Note: the PDK is modified. The flow below ran on ASAP7 with modified .lib files, in which the cells' delays, pin capacitances and power were randomly rescaled. The results are therefore not those of the original ASAP7. The other PDK files (.lef, .gds, wire RC) are unchanged.

`src/rtl/switch_allocator_pkg.sv`:
```
// Shared NoC router parameters: default port counts, port-index typedefs and
// the round-robin pointer wrap helper.
package noc_params;

  localparam int NOC_INPUT_NUM  = 4;
  localparam int NOC_OUTPUT_NUM = 4;
  localparam int NOC_SEL_SIZE   = (NOC_INPUT_NUM > 1) ? $clog2(NOC_INPUT_NUM) : 1;
  localparam int NOC_OUT_SIZE   = (NOC_OUTPUT_NUM > 1) ? $clog2(NOC_OUTPUT_NUM) : 1;

  typedef logic [NOC_SEL_SIZE-1:0] port_sel_t;
  typedef logic [NOC_OUT_SIZE-1:0] out_port_t;

  function automatic int next_idx(input int idx, input int n);
    return (idx == n - 1) ? 0 : idx + 1;
  endfunction

endpackage

```
`src/rtl/switch_allocator_if.sv`:
```
// Allocator request/grant bundle. The master (input-port side) drives requests;
// the slave (allocator) returns grants and crossbar selects.
interface switch_allocator_if
  import noc_params::*;
#(
  parameter int INPUT_NUM  = NOC_INPUT_NUM,
  parameter int OUTPUT_NUM = NOC_OUTPUT_NUM
);
  localparam int SEL_SIZE = (INPUT_NUM > 1) ? $clog2(INPUT_NUM) : 1;
  localparam int OUT_SIZE = (OUTPUT_NUM > 1) ? $clog2(OUTPUT_NUM) : 1;

  logic [INPUT_NUM-1:0]                 request_i;
  logic [INPUT_NUM-1:0][OUT_SIZE-1:0]   out_port_i;
  logic [INPUT_NUM-1:0]                 tail_i;
  logic [OUTPUT_NUM-1:0]                out_ready_i;
  logic [INPUT_NUM-1:0]                 grant_o;
  logic [OUTPUT_NUM-1:0][SEL_SIZE-1:0]  sel_o;
  logic [OUTPUT_NUM-1:0]                valid_o;

  modport master (output request_i, out_port_i, tail_i, out_ready_i,
                  input  grant_o, sel_o, valid_o);
  modport slave  (input  request_i, out_port_i, tail_i, out_ready_i,
                  output grant_o, sel_o, valid_o);
endinterface

```
`src/rtl/switch_allocator_round_robin_arbiter.sv`:
```
// Single-output round-robin arbiter with optional wormhole lock; holds the
// priority pointer and lock owner for one router output.
module round_robin_arbiter
  import noc_params::*;
#(
  parameter int N = NOC_INPUT_NUM,
  localparam int W = (N > 1) ? $clog2(N) : 1
) (
  input  logic         clk,
  input  logic         rst,
  input  logic [N-1:0] req,
  input  logic         ready,
  input  logic         lock_en,
  input  logic         tail,
  output logic [N-1:0] grant,
  output logic [W-1:0] gnt_idx,
  output logic         gnt_valid,
  output logic         locked_o,
  output logic [W-1:0] owner_o
);
  logic [W-1:0] ptr_q, ptr_d, owner_q, owner_d;
  logic         locked_q, locked_d;
  logic         found;
  logic [W-1:0] win;

  always_comb begin
    int idx;
    idx   = 0;
    found = 1'b0;
    win   = '0;
    if (locked_q) begin
      found = req[owner_q];
      win   = owner_q;
    end else begin
      for (int k = 0; k < N; k++) begin
        idx = (int'(ptr_q) + k) % N;
        if (!found && req[idx]) begin
          found = 1'b1;
          win   = W'(idx);
        end
      end
    end
    gnt_valid = found && ready && !rst;
    gnt_idx   = gnt_valid ? win : '0;
    grant     = '0;
    if (gnt_valid) grant[win] = 1'b1;
  end

  // Kept apart from the grant logic: tail arrives from the top via gnt_idx.
  always_comb begin
    ptr_d    = ptr_q;
    locked_d = locked_q;
    owner_d  = owner_q;
    if (gnt_valid) begin
      if (lock_en && !tail) begin
        locked_d = 1'b1;
        owner_d  = gnt_idx;
      end else begin
        locked_d = 1'b0;
        ptr_d    = W'(next_idx(int'(gnt_idx), N));
      end
    end
  end

  always_ff @(posedge clk) begin
    if (rst) begin
      ptr_q    <= '0;
      locked_q <= 1'b0;
      owner_q  <= '0;
    end else begin
      ptr_q    <= ptr_d;
      locked_q <= locked_d;
      owner_q  <= owner_d;
    end
  end

  assign locked_o = locked_q;
  assign owner_o  = owner_q;
endmodule

```
`src/rtl/switch_allocator.sv`:
```
// Per-output round-robin switch allocator driving the crossbar selects.
// Wormhole locking is built in when SWITCH_ALLOCATOR_WORMHOLE_LOCK_EN is defined.
module switch_allocator
  import noc_params::*;
#(
  parameter int INPUT_NUM  = NOC_INPUT_NUM,
  parameter int OUTPUT_NUM = NOC_OUTPUT_NUM
) (
  input logic               clk,
  input logic               rst,
  switch_allocator_if.slave bus
);
  localparam int SEL_SIZE = (INPUT_NUM > 1) ? $clog2(INPUT_NUM) : 1;
  localparam int OUT_SIZE = (OUTPUT_NUM > 1) ? $clog2(OUTPUT_NUM) : 1;

`ifdef SWITCH_ALLOCATOR_WORMHOLE_LOCK_EN
  localparam logic LOCK_EN = 1'b1;
`else
  localparam logic LOCK_EN = 1'b0;
`endif

  logic [OUTPUT_NUM-1:0][INPUT_NUM-1:0] arb_req, arb_grant;
  logic [OUTPUT_NUM-1:0]                arb_valid, arb_locked, arb_tail;
  logic [OUTPUT_NUM-1:0][SEL_SIZE-1:0]  arb_idx, arb_owner;
  logic [INPUT_NUM-1:0]                 lock_busy;

  always_comb begin
    lock_busy = '0;
    for (int o = 0; o < OUTPUT_NUM; o++)
      for (int i = 0; i < INPUT_NUM; i++)
        if (arb_locked[o] && arb_owner[o] == SEL_SIZE'(i)) lock_busy[i] = 1'b1;
  end

  // A lock owner may only compete at the output it holds.
  always_comb begin
    arb_req = '0;
    for (int o = 0; o < OUTPUT_NUM; o++)
      for (int i = 0; i < INPUT_NUM; i++)
        arb_req[o][i] = bus.request_i[i] && (bus.out_port_i[i] == OUT_SIZE'(o)) &&
                        (!lock_busy[i] || (arb_locked[o] && arb_owner[o] == SEL_SIZE'(i)));
  end

  always_comb begin
    arb_tail = '0;
    for (int o = 0; o < OUTPUT_NUM; o++) arb_tail[o] = bus.tail_i[arb_idx[o]];
  end

  for (genvar o = 0; o < OUTPUT_NUM; o++) begin : g_out
    round_robin_arbiter #(.N(INPUT_NUM)) u_arb (
      .clk       (clk),
      .rst       (rst),
      .req       (arb_req[o]),
      .ready     (bus.out_ready_i[o]),
      .lock_en   (LOCK_EN),
      .tail      (arb_tail[o]),
      .grant     (arb_grant[o]),
      .gnt_idx   (arb_idx[o]),
      .gnt_valid (arb_valid[o]),
      .locked_o  (arb_locked[o]),
      .owner_o   (arb_owner[o])
    );
  end

  always_comb begin
    bus.grant_o = '0;
    for (int o = 0; o < OUTPUT_NUM; o++) bus.grant_o = bus.grant_o | arb_grant[o];
  end

  assign bus.sel_o   = arb_idx;
  assign bus.valid_o = arb_valid;
endmodule

```
`src/flat_wrapper.sv`:
```
// flat-port wrapper written by rule: the top's interface ports become plain ports
module switch_allocator_flat import noc_params::*;
#(
  parameter int INPUT_NUM  = NOC_INPUT_NUM,
  parameter int OUTPUT_NUM = NOC_OUTPUT_NUM
)
  (clk, rst, bus_request_i, bus_out_port_i, bus_tail_i, bus_out_ready_i, bus_grant_o, bus_sel_o, bus_valid_o);
  switch_allocator_if #(.INPUT_NUM(INPUT_NUM), .OUTPUT_NUM(OUTPUT_NUM)) bus_i ();
  input logic clk;
  input logic rst;
  input wire logic [$bits(bus_i.request_i)-1:0] bus_request_i;
  input wire logic [$bits(bus_i.out_port_i)-1:0] bus_out_port_i;
  input wire logic [$bits(bus_i.tail_i)-1:0] bus_tail_i;
  input wire logic [$bits(bus_i.out_ready_i)-1:0] bus_out_ready_i;
  output wire logic [$bits(bus_i.grant_o)-1:0] bus_grant_o;
  output wire logic [$bits(bus_i.sel_o)-1:0] bus_sel_o;
  output wire logic [$bits(bus_i.valid_o)-1:0] bus_valid_o;
  assign bus_i.request_i = bus_request_i;
  assign bus_i.out_port_i = bus_out_port_i;
  assign bus_i.tail_i = bus_tail_i;
  assign bus_i.out_ready_i = bus_out_ready_i;
  assign bus_grant_o = bus_i.grant_o;
  assign bus_sel_o = bus_i.sel_o;
  assign bus_valid_o = bus_i.valid_o;
  switch_allocator #(.INPUT_NUM(INPUT_NUM), .OUTPUT_NUM(OUTPUT_NUM)) u_core (.clk(clk), .rst(rst), .bus(bus_i));
endmodule
```
`config.mk`:
```
export PLATFORM = asap7
export DESIGN_NAME = switch_allocator_flat
export DESIGN_NICKNAME = d
export VERILOG_FILES = /design/src/rtl/switch_allocator_pkg.sv /design/src/rtl/switch_allocator_if.sv /design/src/rtl/switch_allocator_round_robin_arbiter.sv /design/src/rtl/switch_allocator.sv /design/src/flat_wrapper.sv
export SDC_FILE = /design/constraint.sdc
export NUM_CORES = 1
export LEC_CHECK = 0
export BC_NLDM_LIB_FILES = /design/modified/asap7sc7p5t_AO_RVT_FF_nldm_211120.lib /design/modified/asap7sc7p5t_INVBUF_RVT_FF_nldm_220122.lib /design/modified/asap7sc7p5t_OA_RVT_FF_nldm_211120.lib /design/modified/asap7sc7p5t_SIMPLE_RVT_FF_nldm_211120.lib /design/modified/asap7sc7p5t_SEQ_RVT_FF_nldm_220123.lib
export BUFFER_PORTS_ARGS = -buffer_cell BUFx3_ASAP7_75t_R
export CORE_MARGIN = 1
export CORE_UTILIZATION = 60
export CORNER = BC
export DETAILED_ROUTE_END_ITERATION = 8
export GPL_TIMING_DRIVEN = 0
export MAX_ROUTING_LAYER = M5
export PLACE_DENSITY = 0.85
export RECOVER_POWER = 50
export SYNTH_ARGS = -nofsm -noshare
export SYNTH_HDL_FRONTEND = slang
export SYNTH_HIERARCHICAL = 1
export SYNTH_MINIMUM_KEEP_SIZE = 0
export SYNTH_SLANG_ARGS = --single-unit
export TNS_END_PERCENT = 1
```
`constraint.sdc`:
```
# times in ps, capacitances in fF
create_clock -name clk -period 420 [get_ports clk]
set_input_delay 42 -clock clk [delete_from_list [all_inputs] [get_ports clk]]
set_output_delay 42 -clock clk [all_outputs]
set_load 2 [all_outputs]
```
`asap7_excerpts/config.mk`:
```
# Excerpt of asap7/config.mk
# A value set with ?= is a default, which the design's own settings replace.
export DONT_USE_CELLS          = *x1p*_ASAP7* *xp*_ASAP7*
export DONT_USE_CELLS          += SDF* ICG*
export PLACE_DENSITY ?= 0.60
export MIN_ROUTING_LAYER       ?= M2
export MIN_CLK_ROUTING_LAYER   ?= M4
export MAX_ROUTING_LAYER       ?= M7
```
`asap7_excerpts/tech.lef`:
```
# Excerpt of asap7/lef/asap7_tech_1x_201209.lef
LAYER M2
  TYPE ROUTING ;
  DIRECTION HORIZONTAL ;
  WIDTH 0.018 ;
  PITCH 0.045 0.036 ;
END M2
LAYER M3
  TYPE ROUTING ;
  DIRECTION VERTICAL ;
  PITCH 0.036 ;
  WIDTH 0.018 ;
END M3
LAYER M4
  TYPE ROUTING ;
  DIRECTION HORIZONTAL ;
  PITCH 0.048 ;
  WIDTH 0.024 ;
END M4
LAYER M5
  TYPE ROUTING ;
  DIRECTION VERTICAL ;
  PITCH 0.048 ;
  WIDTH 0.024 ;
END M5
LAYER M6
  TYPE ROUTING ;
  DIRECTION HORIZONTAL ;
  PITCH 0.064 ;
  WIDTH 0.032 ;
END M6
LAYER M7
  TYPE ROUTING ;
  DIRECTION VERTICAL ;
  PITCH 0.064 ;
  WIDTH 0.032 ;
  TYPE ROUTING ;
  DIRECTION VERTICAL ;
END M7
# Excerpt of asap7/lef/asap7sc7p5t_28_R_1x_220121a.lef
SITE asap7sc7p5t
  CLASS CORE ;
  SIZE 0.054 BY 0.270 ;
END asap7sc7p5t
```
`asap7_excerpts/setRC.tcl`:
```
# Excerpt of asap7/setRC.tcl
# Resistance in kohm and capacitance in fF, per um of wire. Final timing uses extracted values instead.
set_layer_rc -layer M2 -resistance 4.62311E-02 -capacitance 1.84542E-01
set_layer_rc -layer M3 -resistance 3.63251E-02 -capacitance 1.53955E-01
set_layer_rc -layer M4 -resistance 2.03083E-02 -capacitance 1.89434E-01
set_layer_rc -layer M5 -resistance 1.93005E-02 -capacitance 1.71593E-01
set_layer_rc -layer M6 -resistance 1.18619E-02 -capacitance 1.76146E-01
set_layer_rc -layer M7 -resistance 1.25311E-02 -capacitance 1.47030E-01
set_wire_rc -signal -resistance 3.23151E-02 -capacitance 1.73323E-01
set_wire_rc -clock -resistance 5.13971E-02 -capacitance 1.44549E-01
```
`asap7_excerpts/modified/cells.lib`:
```
/* modified .lib: these are not the original PDK's values */
/* Excerpt of the modified library that the flow read. It holds, for a selection of cell families,
   the type with the most instances after synthesis of run 1. It also covers part of the worst setup
   path after synthesis of run 1. Some of that path's arcs have their delay table, with only the
   index points near the path's slews and loads. Where several tables fit an arc's edges, the
   slowest sets its delay; tables that set no delay on this path are left out. Further tables are
   examples, with their first few index points only. All files have the units and conditions of the
   first. Everything else is left out. */
/* /design/modified/asap7sc7p5t_AO_RVT_FF_nldm_211120.lib (modified) */
library (asap7sc7p5t_AO_RVT_FF_nldm_211120) {
  delay_model : table_lookup;
  capacitive_load_unit (1,ff);
  leakage_power_unit : "1pW";
  time_unit : "1ps";
  voltage_unit : "1V";
  nom_voltage : 0.77;
  lu_table_template (delay_template_7x7_x1) {
    variable_1 : input_net_transition;
    variable_2 : total_output_net_capacitance;
  }
  cell (AO21x1_ASAP7_75t_R) {
    area : 0.08748;
    leakage_power () {
      value : 110.72;
    }
    pin (Y) {
      direction : output;
      function : "(A1 * A2) + (B)";
    }
    pin (A1) {
      direction : input;
      capacitance : 0.79981;
    }
    pin (A2) {
      direction : input;
      capacitance : 0.818083;
    }
    pin (B) {
      direction : input;
      capacitance : 0.818457;
    }
  }
  cell (AO33x2_ASAP7_75t_R) {
    area : 0.1458;
    pin (Y) {
      direction : output;
      function : "(A1 * A2 * A3) + (B1 * B2 * B3)";
      timing () {
        related_pin : "B3";
        timing_sense : positive_unate;
        timing_type : combinational;
        when : "(A1 * A2 * !A3 * B1 * B2)";
        cell_fall (delay_template_7x7_x1) {
          index_1 ("10, 20");
          index_2 ("1.44, 2.88");
          values ( \
            "17.4349, 19.1384", \
            "19.0733, 20.7762" \
          );
        }
      }
    }
    pin (A1) {
      direction : input;
      capacitance : 0.704149;
    }
    pin (A2) {
      direction : input;
      capacitance : 0.621096;
    }
    pin (A3) {
      direction : input;
      capacitance : 0.664204;
    }
    pin (B1) {
      direction : input;
      capacitance : 0.747376;
    }
    pin (B2) {
      direction : input;
      capacitance : 0.672209;
    }
    pin (B3) {
      direction : input;
      capacitance : 0.699791;
    }
  }
}
/* /design/modified/asap7sc7p5t_INVBUF_RVT_FF_nldm_220122.lib (modified) */
library (asap7sc7p5t_INVBUF_RVT_FF_nldm_211120) {
  lu_table_template (delay_template_7x7_x1) {
    variable_1 : input_net_transition;
    variable_2 : total_output_net_capacitance;
  }
  power_lut_template (power_template_7x7_x1) {
    variable_1 : input_transition_time;
    variable_2 : total_output_net_capacitance;
  }
  cell (BUFx6f_ASAP7_75t_R) {
    area : 0.1458;
    leakage_power () {
      value : 250.493;
    }
    pin (Y) {
      direction : output;
      function : "A";
      timing () {
        related_pin : "A";
        timing_sense : positive_unate;
        timing_type : combinational;
        cell_fall (delay_template_7x7_x1) {
          index_1 ("5, 10");
          index_2 ("5.76, 11.52");
          values ( \
            "8.64045, 10.4219", \
            "9.73967, 11.5343" \
          );
        }
      }
    }
    pin (A) {
      direction : input;
      capacitance : 1.29317;
    }
  }
  cell (INVx1_ASAP7_75t_R) {
    area : 0.04374;
    leakage_power () {
      value : 25.4406;
    }
    pin (Y) {
      direction : output;
      function : "!A";
      timing () {
        related_pin : "A";
        timing_sense : negative_unate;
        timing_type : combinational;
        cell_fall (delay_template_7x7_x1) {
          index_1 ("20, 40");
          index_2 ("0.72, 1.44, 2.88");
          values ( \
            "6.02753, 8.22976, 11.6307", \
            "7.57433, 10.5435, 15.1424" \
          );
        }
      }
      internal_power () {
        related_pin : "A";
        rise_power (power_template_7x7_x1) {
          index_1 ("5, 10");
          index_2 ("0.72, 1.44");
          values ( \
            "0.110841, 0.114156", \
            "0.106721, 0.108716" \
          );
        }
      }
    }
    pin (A) {
      direction : input;
      capacitance : 0.806785;
    }
  }
}
/* /design/modified/asap7sc7p5t_OA_RVT_FF_nldm_211120.lib (modified) */
library (asap7sc7p5t_OA_RVT_FF_nldm_211120) {
  lu_table_template (delay_template_7x7_x1) {
    variable_1 : input_net_transition;
    variable_2 : total_output_net_capacitance;
  }
  power_lut_template (power_template_7x7_x1) {
    variable_1 : input_transition_time;
    variable_2 : total_output_net_capacitance;
  }
  cell (OA211x2_ASAP7_75t_R) {
    area : 0.11664;
    leakage_power () {
      value : 87.896;
    }
    pin (Y) {
      direction : output;
      function : "(A1 * B * C) + (A2 * B * C)";
      internal_power () {
        related_pin : "C";
        when : "(!A1 * A2 * B)";
        rise_power (power_template_7x7_x1) {
          index_1 ("5, 10, 20");
          index_2 ("1.44, 2.88, 5.76");
          values ( \
            "0.220103, 0.225857, 0.234713", \
            "0.218061, 0.223621, 0.232553", \
            "0.215528, 0.220225, 0.222964" \
          );
        }
      }
    }
    pin (A1) {
      direction : input;
      capacitance : 0.665634;
    }
    pin (A2) {
      direction : input;
      capacitance : 0.701615;
    }
    pin (B) {
      direction : input;
      capacitance : 0.537531;
    }
    pin (C) {
      direction : input;
      capacitance : 0.550131;
    }
  }
  cell (OA21x2_ASAP7_75t_R) {
    area : 0.10206;
    pin (Y) {
      direction : output;
      function : "(A1 * B) + (A2 * B)";
      timing () {
        related_pin : "A2";
        timing_sense : positive_unate;
        timing_type : combinational;
        cell_fall (delay_template_7x7_x1) {
          index_1 ("5, 10, 20");
          index_2 ("2.88, 5.76");
          values ( \
            "12.2068, 14.8046", \
            "13.0548, 15.6503", \
            "14.9522, 17.5418" \
          );
        }
      }
    }
    pin (A1) {
      direction : input;
      capacitance : 0.760579;
    }
    pin (A2) {
      direction : input;
      capacitance : 0.797643;
    }
    pin (B) {
      direction : input;
      capacitance : 0.782675;
    }
  }
}
/* /design/modified/asap7sc7p5t_SIMPLE_RVT_FF_nldm_211120.lib (modified) */
library (asap7sc7p5t_SIMPLE_RVT_FF_nldm_250407) {
  lu_table_template (delay_template_7x7) {
    variable_1 : input_net_transition;
    variable_2 : total_output_net_capacitance;
  }
  cell (AND2x2_ASAP7_75t_R) {
    area : 0.08748;
    cell_leakage_power : 127.031;
    leakage_power () {
      value : 127.031;
    }
    pin (Y) {
      direction : output;
      function : "(A * B)";
    }
    pin (A) {
      direction : input;
      capacitance : 0.667322;
    }
    pin (B) {
      direction : input;
      capacitance : 0.680873;
    }
  }
  cell (AND2x4_ASAP7_75t_R) {
    area : 0.1458;
    pin (Y) {
      direction : output;
      function : "(A * B)";
      timing () {
        related_pin : "B";
        timing_sense : positive_unate;
        timing_type : combinational;
        cell_fall (delay_template_7x7) {
          index_1 ("5, 10, 20");
          index_2 ("2.88, 5.76, 11.52");
          values ( \
            "10.996, 12.8171, 15.9314", \
            "12.3485, 14.1666, 17.286", \
            "14.9119, 16.7298, 19.8634" \
          );
        }
      }
    }
    pin (A) {
      direction : input;
      capacitance : 1.33138;
    }
    pin (B) {
      direction : input;
      capacitance : 1.28301;
    }
  }
  cell (NAND2x1_ASAP7_75t_R) {
    area : 0.08748;
    cell_leakage_power : 107.344;
    leakage_power () {
      value : 107.344;
    }
    pin (Y) {
      direction : output;
      function : "(!A) + (!B)";
    }
    pin (A) {
      direction : input;
      capacitance : 1.41346;
    }
    pin (B) {
      direction : input;
      capacitance : 1.41552;
    }
  }
  cell (NAND2x2_ASAP7_75t_R) {
    area : 0.1458;
    pin (Y) {
      direction : output;
      function : "(!A) + (!B)";
      timing () {
        related_pin : "B";
        timing_sense : negative_unate;
        timing_type : combinational;
        cell_rise (delay_template_7x7) {
          index_1 ("5, 10");
          index_2 ("1.44, 2.88, 5.76");
          values ( \
            "5.64487, 7.51382, 11.0655", \
            "7.05144, 8.93729, 12.5058" \
          );
        }
      }
    }
    pin (A) {
      direction : input;
      capacitance : 2.74981;
    }
    pin (B) {
      direction : input;
      capacitance : 2.91051;
    }
  }
  cell (NOR2x1_ASAP7_75t_R) {
    area : 0.08748;
    cell_leakage_power : 74.3141;
    leakage_power () {
      value : 74.3141;
    }
    pin (Y) {
      direction : output;
      function : "(!A * !B)";
    }
    pin (A) {
      direction : input;
      capacitance : 0.980496;
    }
    pin (B) {
      direction : input;
      capacitance : 0.993771;
    }
  }
  cell (NOR2x2_ASAP7_75t_R) {
    area : 0.1458;
    pin (Y) {
      direction : output;
      function : "(!A * !B)";
      timing () {
        related_pin : "B";
        timing_sense : negative_unate;
        timing_type : combinational;
        cell_fall (delay_template_7x7) {
          index_1 ("5, 10, 20, 40");
          index_2 ("5.76, 11.52");
          values ( \
            "7.38712, 11.8656", \
            "8.38979, 12.8997", \
            "10.3929, 14.9681", \
            "13.2877, 18.9576" \
          );
        }
      }
    }
    pin (A) {
      direction : input;
      capacitance : 1.89748;
    }
    pin (B) {
      direction : input;
      capacitance : 2.00392;
    }
  }
  cell (OR3x1_ASAP7_75t_R) {
    area : 0.08748;
    cell_leakage_power : 54.605;
    leakage_power () {
      value : 54.605;
    }
    pin (Y) {
      direction : output;
      function : "(A) + (B) + (C)";
      timing () {
        related_pin : "B";
        timing_sense : positive_unate;
        timing_type : combinational;
        cell_fall (delay_template_7x7) {
          index_1 ("10, 20, 40");
          index_2 ("1.44, 2.88, 5.76");
          values ( \
            "21.006, 24.9188, 31.7235", \
            "23.0281, 26.9493, 33.7541", \
            "26.3371, 30.3868, 37.3146" \
          );
        }
      }
    }
    pin (A) {
      direction : input;
      capacitance : 0.849804;
    }
    pin (B) {
      direction : input;
      capacitance : 0.797143;
    }
    pin (C) {
      direction : input;
      capacitance : 0.840148;
    }
  }
  cell (TIELOx1_ASAP7_75t_R) {
    area : 0.04374;
    cell_leakage_power : 2.22372;
    leakage_power () {
      value : 2.22372;
    }
    pin (L) {
      direction : output;
      function : "0";
    }
  }
  cell (XNOR2x2_ASAP7_75t_R) {
    area : 0.16038;
    cell_leakage_power : 230.004;
    leakage_power () {
      value : 230.004;
    }
    pin (Y) {
      direction : output;
      function : "(A * B) + (!A * !B)";
      timing () {
        related_pin : "A";
        timing_sense : non_unate;
        timing_type : combinational;
        cell_rise (delay_template_7x7) {
          index_1 ("5, 10");
          index_2 ("1.44, 2.88, 5.76");
          values ( \
            "11.4044, 12.6515, 14.8904", \
            "12.0399, 13.2899, 15.5266" \
          );
        }
      }
    }
    pin (A) {
      direction : input;
      capacitance : 1.32033;
    }
    pin (B) {
      direction : input;
      capacitance : 1.23749;
    }
  }
}
/* /design/modified/asap7sc7p5t_SEQ_RVT_FF_nldm_220123.lib (modified) */
library (asap7sc7p5t_SEQ_RVT_FF_nldm_220123) {
  lu_table_template (delay_template_7x7) {
    variable_1 : input_net_transition;
    variable_2 : total_output_net_capacitance;
  }
  power_lut_template (passive_power_template_7x1) {
    variable_1 : input_transition_time;
  }
  cell (DFFHQNx1_ASAP7_75t_R) {
    area : 0.2916;
    leakage_power () {
      value : 223.033;
    }
    pin (QN) {
      direction : output;
      function : "IQN";
      timing () {
        related_pin : "CLK";
        timing_sense : non_unate;
        timing_type : rising_edge;
        cell_fall (delay_template_7x7) {
          index_1 ("5, 10");
          index_2 ("1.44, 2.88, 5.76");
          values ( \
            "21.4734, 24.9393, 30.2553", \
            "22.3903, 25.857, 31.1724" \
          );
        }
      }
    }
    pin (CLK) {
      direction : input;
      capacitance : 0.584651;
      internal_power () {
        when : "(!D * !QN)";
        fall_power (passive_power_template_7x1) {
          index_1 ("5, 10, 20");
          values ( \
            "0.46716, 0.463389, 0.460033" \
          );
        }
      }
    }
    pin (D) {
      direction : input;
      capacitance : 0.695912;
    }
    ff (IQN,IQNN) {
      clocked_on : "CLK";
      next_state : "!D";
    }
  }
}
```
# results with the modified .lib
Cells and area after synthesis of run 1, for the excerpt's cell types.
Cells by type: INVx1 (count 61, total area 2.668 sq um); OA211x2 (count 30, total area 3.499 sq um); AND2x2 (count 28, total area 2.449 sq um); NAND2x1 (count 25, total area 2.187 sq um); NOR2x1 (count 24, total area 2.100 sq um); DFFHQNx1 (count 20, total area 5.832 sq um); OR3x1 (count 20, total area 1.750 sq um); AO21x1 (count 19, total area 1.662 sq um); OA21x2 (count 17, total area 1.735 sq um); AO33x2 (count 12, total area 1.750 sq um); BUFx6f (count 5, total area 0.729 sq um); XNOR2x2 (count 4, total area 0.642 sq um); AND2x4 (count 2, total area 0.292 sq um); NAND2x2 (count 2, total area 0.292 sq um); NOR2x2 (count 1, total area 0.146 sq um); TIELOx1 (count 1, total area 0.044 sq um); types not in the excerpt (25) (count 128, total area 13.282 sq um); all cells (count 399, total area 41.057 sq um).

Cell delays on the worst setup path before layout of run 1. No wires, ideal clock.

Kind: register -> output. Clock arrival at the launching flip-flop: 0.0 ps.

Arc by arc: DFFHQNx1 (timing arc CLK->QN, edges rise->fall, input transition 0.0 ps, fanout 5, output load 4.09 fF, arc delay 26.3 ps, output arrival 26.3 ps); INVx2 (timing arc A->Y, edges fall->rise, input transition 18.2 ps, fanout 10, output load 8.39 fF, arc delay 15.2 ps, output arrival 41.4 ps); INVx1 (timing arc A->Y, edges rise->fall, input transition 22.6 ps, fanout 3, output load 2.39 fF, arc delay 10.9 ps, output arrival 52.3 ps); OR3x1 (timing arc B->Y, edges fall->fall, input transition 13.5 ps, fanout 3, output load 2.07 fF, arc delay 23.4 ps, output arrival 75.7 ps); AO33x2 (timing arc B3->Y, edges fall->fall, input transition 13.9 ps, fanout 1, output load 0.73 fF, arc delay 17.2 ps, output arrival 93.0 ps); AND4x1 (timing arc D->Y, edges fall->fall, input transition 5.3 ps, fanout 1, output load 1.29 fF, arc delay 11.2 ps, output arrival 104.1 ps); BUFx6f (timing arc A->Y, edges fall->fall, input transition 7.4 ps, fanout 7, output load 6.68 fF, arc delay 9.5 ps, output arrival 113.6 ps); OR4x1 (timing arc D->Y, edges fall->fall, input transition 5.9 ps, fanout 1, output load 0.80 fF, arc delay 23.9 ps, output arrival 137.4 ps); OA21x2 (timing arc A2->Y, edges fall->fall, input transition 9.5 ps, fanout 2, output load 3.61 fF, arc delay 13.6 ps, output arrival 151.1 ps); NAND2x2 (timing arc B->Y, edges fall->rise, input transition 8.5 ps, fanout 2, output load 2.79 fF, arc delay 8.4 ps, output arrival 159.5 ps); NOR2x2 (timing arc B->Y, edges rise->fall, input transition 14.4 ps, fanout 9, output load 10.50 fF, arc delay 13.0 ps, output arrival 172.5 ps); AND2x4 (timing arc A->Y, edges fall->fall, input transition 20.1 ps, fanout 6, output load 6.89 fF, arc delay 18.3 ps, output arrival 190.7 ps); AND2x4 (timing arc B->Y, edges fall->fall, input transition 9.9 ps, fanout 1, output load 0.82 fF, arc delay 11.0 ps, output arrival 201.8 ps); OR4x1 (timing arc D->Y, edges fall->fall, input transition 3.9 ps, fanout 1, output load 2.00 fF, arc delay 27.6 ps, output arrival 229.4 ps).

Arrival: 229.4 ps. Data required time: 378.0 ps. Slack: 148.6 ps.

# results with the modified .lib
==> results.yml, run 1 <==
die:
  die_w_um: 10.3
  rows: 30
  dieHeight_um: 10.3
  ioPinCount: 38
  die_area_um2: 106
  start_util_pct: 61.8
  core_um2: 66.5
placement:
  post_dp_cell_area_um2: 46.1
  portBuffers: 36
  place_hpwl_um: 720
  routabilityCongestion: 0.613
critical_path:
  crit_type: "reg -> out"
  critPathCaptureType: "output port"
  crit_chain: "INVx1 -> INVx1 -> OR3x1 -> AO33x2 -> AND4x1 -> OR4x2 -> OAI21x1 -> OR3x1 -> NOR2x1 -> AND2x2 -> OR4x1 -> BUFx3"
  worstReg2RegStart: "u_core/g_out[0].u_arb/locked_o"
  crit_family: "simple AND/OR/NAND/NOR gates"
  cpPeakStageDelay_ps: 35
  crit_buf_inv: 3
  path_max_fanout: 10
  cp.required_ps: 378
  critical_path.slowest_cell: "OR4x2"
  crit_path_start_kind: "flop"
  worstSetupStartpoint: "u_core/g_out[0].u_arb/locked_o"
  cp.arrival_ps: 304
hold_path:
  min-delay-start: "rst"
  hp-class: "in -> reg"
synth:
  yosysWarnings: 37
  yosysTopAreaCell: "DFFHQNx1"
  netlist_top_cells_count: "INVx1 (61), OA211x2 (30), AND2x2 (28), NAND2x1 (25), NOR2x1 (24)"
  syn_area_per_cell_um2: 0.103
  synthFlopType: "DFFHQNx1"
  ys_seq_area_share_pct: 14.2
  synthTopCellsByArea: "DFFHQNx1 (14%), OA211x2 (8.5%), INVx1 (6.5%), AND2x2 (6.0%), NAND2x1 (5.3%)"
  ys_seq_elements: 20
  synthArstFlopShare_pct: 0
  syn_area_um2: 41.1
  synthCells: 399
  yosysMostFrequentCell: "INVx1"
  synth_cell_types: 41
  synth_top_cell_area_share_pct: 14.2
clocking:
  cts_buffer_depth: 2
  cts_resized: 0
  root_buffer: "BUFx2"
  cts_hold_buf: 0
  cts.htree.levels: 1
  cts_num_sinks: 20
  clk_latency_ps: 24
  numCtsBuffers: 3
  cts_tree: "done"
  clkTransAtPathRegs_ps: 22
  cts_setup_buffers: 0
sta:
  tightest_slew_ps: 54.1
  hold_viol_final: 0
  rsz0062_at_grt: "no"
  finalSetupTns_ps: 0
  finalSetupViolCount: 0
  timing.final.crit_share_pct: 82.3
  clock_skew_ps: 2.42
  max_freq_ghz: 2.89
  timing.final.crit_period_ps: 346
  slew_viol_final: 0
  relSlewSlack_pct: 83.1
layout:
  syn2layout_area_growth_pct: 12.6
  nets: 465
  postLayoutCellArea_um2: 46.2
  drive_gt1_share_pct: 43.4
  diodes: 0
detailed_routing:
  drc: 0
  wirelength_um: 894
  drt_first_pass_iters: 5
  routed_via_density: 7.43
  postRouteAntennaNets: 0
  vias: 3732
  drtIter0Drc: 150
  wl_per_cell_um: 1.78
power_and_ir_drop:
  p_leak_nw: 38.2
  power.density_mw_per_mm2: 4870
  ir_worst_vdd_v: 0.00160
grt:
  grt_max_degree: 13
  grt_pass1_wl_mm: 1.45
  grt_overflow: 0
  grtUsageTotal_pct: 13.0
  grt_pass1_vias: 3347
flow_run:
  maxCapViolCount: 0
status:
  status: "complete, no violations"
## area by class of cell
class | count | area (µm²)
plain buffers | 19 | 2.06
clock buffers | 3 | 0.219
clock inverters | 1 | 0.0729
fillers | 383 | 20.3
inverters | 78 | 3.76
multi-input cells | 281 | 29.2
flip-flops and latches | 20 | 5.83
well taps | 60 | 1.75
tie cells | 4 | 0.175
repair buffers | 36 | 3.13
## logic make-up (layout without fill, tap and decap cells)
| logic type | after synthesis | in the layout | synth area share (%) |
|---|---|---|---|
| simple gates | 171 | 171 | 39.1 |
| compound gates | 106 | 106 | 30.8 |
| buf+inv | 97 | 137 | 14.2 |
| flops | 20 | 20 | 14.2 |
| xor+xnor | 4 | 4 | 1.56 |
| other cells | 1 | 4 | 0.107 |
## sequential cells by signal, summed over array words and instances, names as in the netlist
name / cells
u_core/g_out.u_arb/locked_o: 4
u_core/g_out.u_arb/owner_o: 8
u_core/g_out.u_arb/ptr_q: 8
## where the power goes
| group | switching [mW] | internal [mW] |
|---|---|---|
| clock network | 0.0288 | 0.00919 |
| logic | 0.0752 | 0.0567 |
| registers | 0.00548 | 0.0496 |
## per-stage QoR
stage | setup WS (ps) | std cells | util [%] | total power, mW | hold slack, ps
after floorplan | 149 | 402 | - | 0.166 | 32.1
after global placement | 130 | 498 | 69.3 | 0.187 | 33.6
after detailed placement | 129 | 498 | 69.3 | 0.188 | 35.0
after CTS | 100 | 502 | 69.8 | 0.225 | 26.6
after global routing | 68.7 | 502 | 69.5 | 0.232 | 29.8
final | 74.3 | 502 | 69.5 | 0.225 | 30.2
## cell usage in the layout, fill, tap and decap left out, types with 4 or more instances in the layout
master,count
AO21x1,19
INVx1,63
BUFx6f,5
NOR2x1,24
OR3x1,24
OR2x2,8
AND2x2,28
TIELOx1,4
AO221x1,5
OA21x2,17
XNOR2x2,4
INVx2,11
DFFHQNx1,20
AND4x1,14
OAI21x1,10
OR4x2,6
OA211x2,30
OR4x1,11
BUFx2,9
NAND2x1,26
AO33x2,12
AND3x1,17
BUFx3,38
## routing by layer
layer,track usage [%],routed length (µm)
M7,-,0
M6,-,0
M5,2.69,37
M4,1.50,67
M3,21.5,464
M2,22.3,325
## path summary, 6_finish.rpt
| check | end | slack [ps] | cells past startpoint |
|---|---|---|---|
| worst max-delay path | bus_grant_o[3] | 74 | 12 |
| worst min-delay path | u_core/g_out[3].u_arb/owner_o[0] | 30 | 2 |
| worst max register to register | u_core/g_out[2].u_arb/ptr_q[0] | 160 | 12 |
| worst min register to register | u_core/g_out[3].u_arb/owner_o[0] | 35 | 2 |
(Power assumes the default switching activity.)
==> run 2, diff against run 1 <==
==> constraint.sdc (replaced) <==
# times in ps, capacitances in fF
create_clock -name clk -period 358 [get_ports clk]
set_input_delay 35.8 -clock clk [delete_from_list [all_inputs] [get_ports clk]]
set_output_delay 35.8 -clock clk [all_outputs]
set_load 2 [all_outputs]
# results with the modified .lib
==> results.yml, run 2 (synthesis gave the netlist of run 1 again) <==
status:
  status: "complete, no violations"
detailed_routing:
  postRouteAntennaNets: 0
  drt_first_pass_iters: 5
  wl_per_cell_um: 1.78
  drtIter0Drc: 150
  wirelength_um: 894
  vias: 3732
  routed_via_density: 7.43
  drc: 0
power_and_ir_drop:
  p_leak_nw: 38.2
  p_switching_uw: 128
  power.density_mw_per_mm2: 5710
  p_seq_share_pct: 24.5
  total_power_uw: 264
  p_int_uw: 136
  pwr-share-comb_pct: 58.6
  ir_worst_vdd_v: 0.00188
  clock_power_share_pct: 16.9
  switching_share_pct: 48.6
sta:
  max_freq_ghz: 2.99
  timing.final.crit_period_ps: 335
  rsz0062_at_grt: "no"
  timing.final.crit_share_pct: 93.5
  slew_viol_final: 0
  hold_viol_final: 0
  relSlewSlack_pct: 83.1
  finalSetupTns_ps: 0
  tightest_slew_ps: 54.1
  finalSetupViolCount: 0
  clock_skew_ps: 2.42
critical_path:
  crit_type: "reg -> out"
  critical_path.slowest_cell: "OR4x2"
  rrSetupSlack_ps: 103
  crit_chain: "INVx1 -> INVx1 -> OR3x1 -> AO33x2 -> AND4x1 -> OR4x2 -> OAI21x1 -> OR3x1 -> NOR2x1 -> AND2x2 -> OR4x1 -> BUFx3"
  cp.required_ps: 322
  r2r-end: "u_core/g_out[1].u_arb/ptr_q[0]"
  crit_path_start_kind: "flop"
  critPathCaptureType: "output port"
  reg2reg_depth: 12
  cpPeakStageDelay_ps: 35
  worstReg2RegStart: "u_core/g_out[0].u_arb/locked_o"
  path_max_fanout: 10
  crit_family: "simple AND/OR/NAND/NOR gates"
  cp.arrival_ps: 299
  crit_buf_inv: 3
layout:
  nets: 465
  syn2layout_area_growth_pct: 12.6
  regArea_um2: 5.83
  final_cell_mix: "INVx1 (63), BUFx3 (38), OA211x2 (30), AND2x2 (28), NAND2x1 (26)"
  multi_input_area_um2: 29.2
  drive_gt1_share_pct: 43.7
  n_fill_cell: 382
  diodes: 0
  final_common_cell: "INVx1"
grt:
  use_m4_pct: 1.50
  grt_pass1_wl_mm: 1.45
  grt_max_degree: 13
  grt-busiest-layer: "M2"
  use_m2_pct: 22.3
  grtUsagem3_pct: 21.5
  grt_overflow: 0
  grtUsageTotal_pct: 13.0
  grt_pass1_vias: 3347
clocking:
  cts_num_sinks: 20
  clk_latency_ps: 24
  cts_buffer_depth: 2
  root_buffer: "BUFx2"
  numCtsBuffers: 3
  cts_hold_buf: 0
  cts_resized: 0
  cts_setup_buffers: 0
  clkTransAtPathRegs_ps: 22
  cts.htree.levels: 1
  cts_tree: "done"
hold_path:
  holdPathStages: 2
  min-delay-start: "rst"
  hold_end: "u_core/g_out[3].u_arb/owner_o[0]"
  hp-class: "in -> reg"
die:
  dieHeight_um: 10.3
  die_area_um2: 106
  rows: 30
  start_util_pct: 61.8
  ioPinCount: 38
  core_um2: 66.5
  die_w_um: 10.3
placement:
  place_hpwl_um: 720
  routabilityCongestion: 0.613
  portBuffers: 36
flow_run:
  maxCapViolCount: 0
[run 2: cell count changes in the layout (fill, tap and decap cells not counted)]
cell	before	now
OR3x1	24	23
OR3x2	2	3
[run 2: stage by stage]
step           util, %  setup WS [ps]  cells  cell area [µm²]  hold WS (ps)
2_1_floorplan        -           92.8    402             41.2          32.1
3_3_place_gp      69.3           74.2    498             46.1          33.6
3_5_place_dp      69.3           73.1    498             46.1          35.0
4_1_cts           69.8           44.3    502             46.4          20.4
5_1_grt           69.5           16.6    502             46.2          23.6
6_report          69.5           23.1    502             46.2          24.0
[run 2: final cells by class]
| type | count | area share [%] |
|---|---|---|
| multi-input combinational | 281 | 63.2 |
| sequential | 20 | 12.6 |
| inverter | 78 | 8.14 |
| timing repair buffer | 36 | 6.78 |
| buffer | 19 | 4.45 |
| tap | 60 | 3.78 |
| clock buffer | 3 | 0.473 |
| tie | 4 | 0.378 |
| clock inverter | 1 | 0.158 |
[run 2: how the worst max path moves through the flow]
stage	endpoint	cells after the start	slack, ps	startpoint
after floorplan	bus_grant_o[3]	13	93	u_core/g_out[0].u_arb/locked_o
after global placement	bus_grant_o[3]	14	74	u_core/g_out[0].u_arb/locked_o
after detailed placement	bus_grant_o[3]	14	73	u_core/g_out[0].u_arb/locked_o
after CTS	bus_grant_o[3]	14	44	u_core/g_out[0].u_arb/locked_o
after global routing	bus_grant_o[3]	12	17	u_core/g_out[0].u_arb/locked_o
final	bus_grant_o[3]	12	23	u_core/g_out[0].u_arb/locked_o
[run 2: power groups by stage]
stage | Combinational, mW | Clock, mW | Sequential, mW
final | 0.155 | 0.0446 | 0.0646
after global routing | 0.160 | 0.0469 | 0.0649
after CTS | 0.155 | 0.0444 | 0.0647
after detailed placement | 0.154 | 0 | 0.0669
after global placement | 0.153 | 0 | 0.0668
after floorplan | 0.129 | 0 | 0.0660
[run 2: per-layer routing]
layer / part of all wire [%] / wire length (µm) / up-vias
M7: 0 / 0 / -
M6: 0 / 0 / 0
M5: 4.1 / 37 / 0
M4: 7.5 / 67 / 51
M3: 52 / 464 / 279
M2: 36 / 325 / 1905
M1: - / - / 1497
==> run 3, diff against run 2 <==
--- a/config.mk
+++ b/config.mk
@@ -13,7 +13,7 @@
 export DETAILED_ROUTE_END_ITERATION = 8
 export GPL_TIMING_DRIVEN = 0
 export MAX_ROUTING_LAYER = M5
-export PLACE_DENSITY = 0.85
+export PLACE_DENSITY = 0.94
 export RECOVER_POWER = 50
 export SYNTH_ARGS = -nofsm -noshare
 export SYNTH_HDL_FRONTEND = slang
# results with the modified .lib
==> results.yml, run 3 (synthesis gave the netlist of run 1 again) <==
layout:
  n_fill_cell: 378
  fin_cells: 502
  post-route-util_pct: 69.6
  final_common_cell: "INVx1"
  syn2layout_area_growth_pct: 12.7
  drive_gt1_share_pct: 43.4
  multi_input_area_um2: 29.2
  regArea_um2: 5.83
  final_cell_mix: "INVx1 (63), BUFx3 (38), OA211x2 (30), AND2x2 (28), NAND2x1 (26)"
  diodes: 0
  nets: 465
critical_path:
  crit_chain: "INVx1 -> INVx1 -> OR3x1 -> AO33x2 -> AND4x1 -> OR4x2 -> OAI21x1 -> OR3x1 -> NOR2x1 -> AND2x2 -> OR4x1 -> BUFx3"
  cp.required_ps: 322
  cp.arrival_ps: 298
  critPathCaptureType: "output port"
  cpPeakStageDelay_ps: 34
  crit_type: "reg -> out"
  critical_path.slowest_cell: "OR4x2"
  crit_path_start_kind: "flop"
  path_max_fanout: 10
clocking:
  cts_buffer_depth: 2
  cts_resized: 0
  clk_latency_ps: 23
  cts.htree.levels: 1
  cts_num_sinks: 20
  numCtsBuffers: 3
  root_buffer: "BUFx2"
  cts_hold_buf: 0
  cts_tree: "done"
  cts_setup_buffers: 0
  clkTransAtPathRegs_ps: 20
grt:
  grt_overflow: 0
  grt_pass1_vias: 3412
  grt_pass1_wl_mm: 1.44
  grt_max_degree: 12
  grtUsageTotal_pct: 12.8
flow_run:
  maxCapViolCount: 0
die:
  die_w_um: 10.3
  die_area_um2: 106
  rows: 30
  start_util_pct: 61.8
  ioPinCount: 38
  core_um2: 66.5
  dieHeight_um: 10.3
status:
  status: "complete, no violations"
placement:
  placed_cells: 498
  dp_slack_ps: 75.0
  portBuffers: 36
  place_hpwl_um: 718
  routabilityCongestion: 0.606
detailed_routing:
  wl_m2_um: 329
  drtIter0Drc: 97
  vias: 3784
  m4_length_um: 72
  highest_layer: "M5"
  routed_via_density: 7.54
  dr_wl_m3_um: 461
  wl_per_cell_um: 1.78
  wirelength_um: 894
  postRouteAntennaNets: 0
  drc: 0
  drt_first_pass_iters: 4
sta:
  timing.final.crit_share_pct: 93.3
  tightest_slew_ps: 54.3
  finalSetupTns_ps: 0
  max_freq_ghz: 2.99
  relSlewSlack_pct: 83.0
  worst_slack_ps: 23.9
  rsz0062_at_grt: "no"
  clock_skew_ps: 1.63
  timing.final.crit_period_ps: 334
  finalSetupViolCount: 0
  hold_viol_final: 0
  slew_viol_final: 0
power_and_ir_drop:
  p_leak_nw: 38.2
  ir_worst_vdd_v: 0.00179
  power.density_mw_per_mm2: 5770
hold_path:
  hp-class: "in -> reg"
[run 3: worst paths after layout]
| check | slack [ps] | to | cells after the start | startpoint |
|---|---|---|---|---|
| worst max-delay path | 24 | bus_grant_o[3] | 12 | u_core/g_out[0].u_arb/locked_o |
| worst min-delay path | 24 | u_core/g_out[3].u_arb/owner_o[0] | 2 | rst |
| worst max register to register | 105 | u_core/g_out[1].u_arb/ptr_q[0] | 12 | u_core/g_out[0].u_arb/locked_o |
| worst min register to register | 35 | u_core/g_out[3].u_arb/owner_o[0] | 2 | u_core/g_out[3].u_arb/owner_o[0] |
[run 3: layout make-up]
class / instances / share of cell area [%]
flip-flops and latches: 20 / 12.6
well taps: 60 / 3.78
tie cells: 4 / 0.378
inverters: 78 / 8.13
multi-input cells: 281 / 63.2
clock buffers: 4 / 0.725
repair buffers: 36 / 6.78
plain buffers: 19 / 4.44
[run 3: metrics by stage]
step                      hold slack (ps)  power [mW]  area [µm²]
after global placement               33.4       0.219        46.1
final                                24.1       0.267        46.3
after CTS                            20.6       0.266        46.4
after global routing                 24.0       0.273        46.3
after floorplan                      32.1       0.195        41.2
after detailed placement             33.8       0.221        46.1
[run 3: critical path: cells and delay by family (launching register included)]
kind                   cells  cell delay [ps]
DFF                        1               29
buffers and inverters      3               54
and+or+nand+nor            7              161
AOI/OAI and AO/OA          2               26
[run 3: per-layer routing]
metal	global-route usage, %	vias up
M1	-	1497
M2	21.7	1964
M3	21.2	288
M4	1.42	35
M5	2.92	0
M6	-	0
M7	-	-
[run 3: power by group]
| group | switching, mW | internal, mW | leakage, nW |
|---|---|---|---|
| combinational | 0.0889 | 0.0665 | 33.2 |
| clock | 0.0314 | 0.0153 | 0.209 |
| sequential | 0.00646 | 0.0582 | 4.85 |
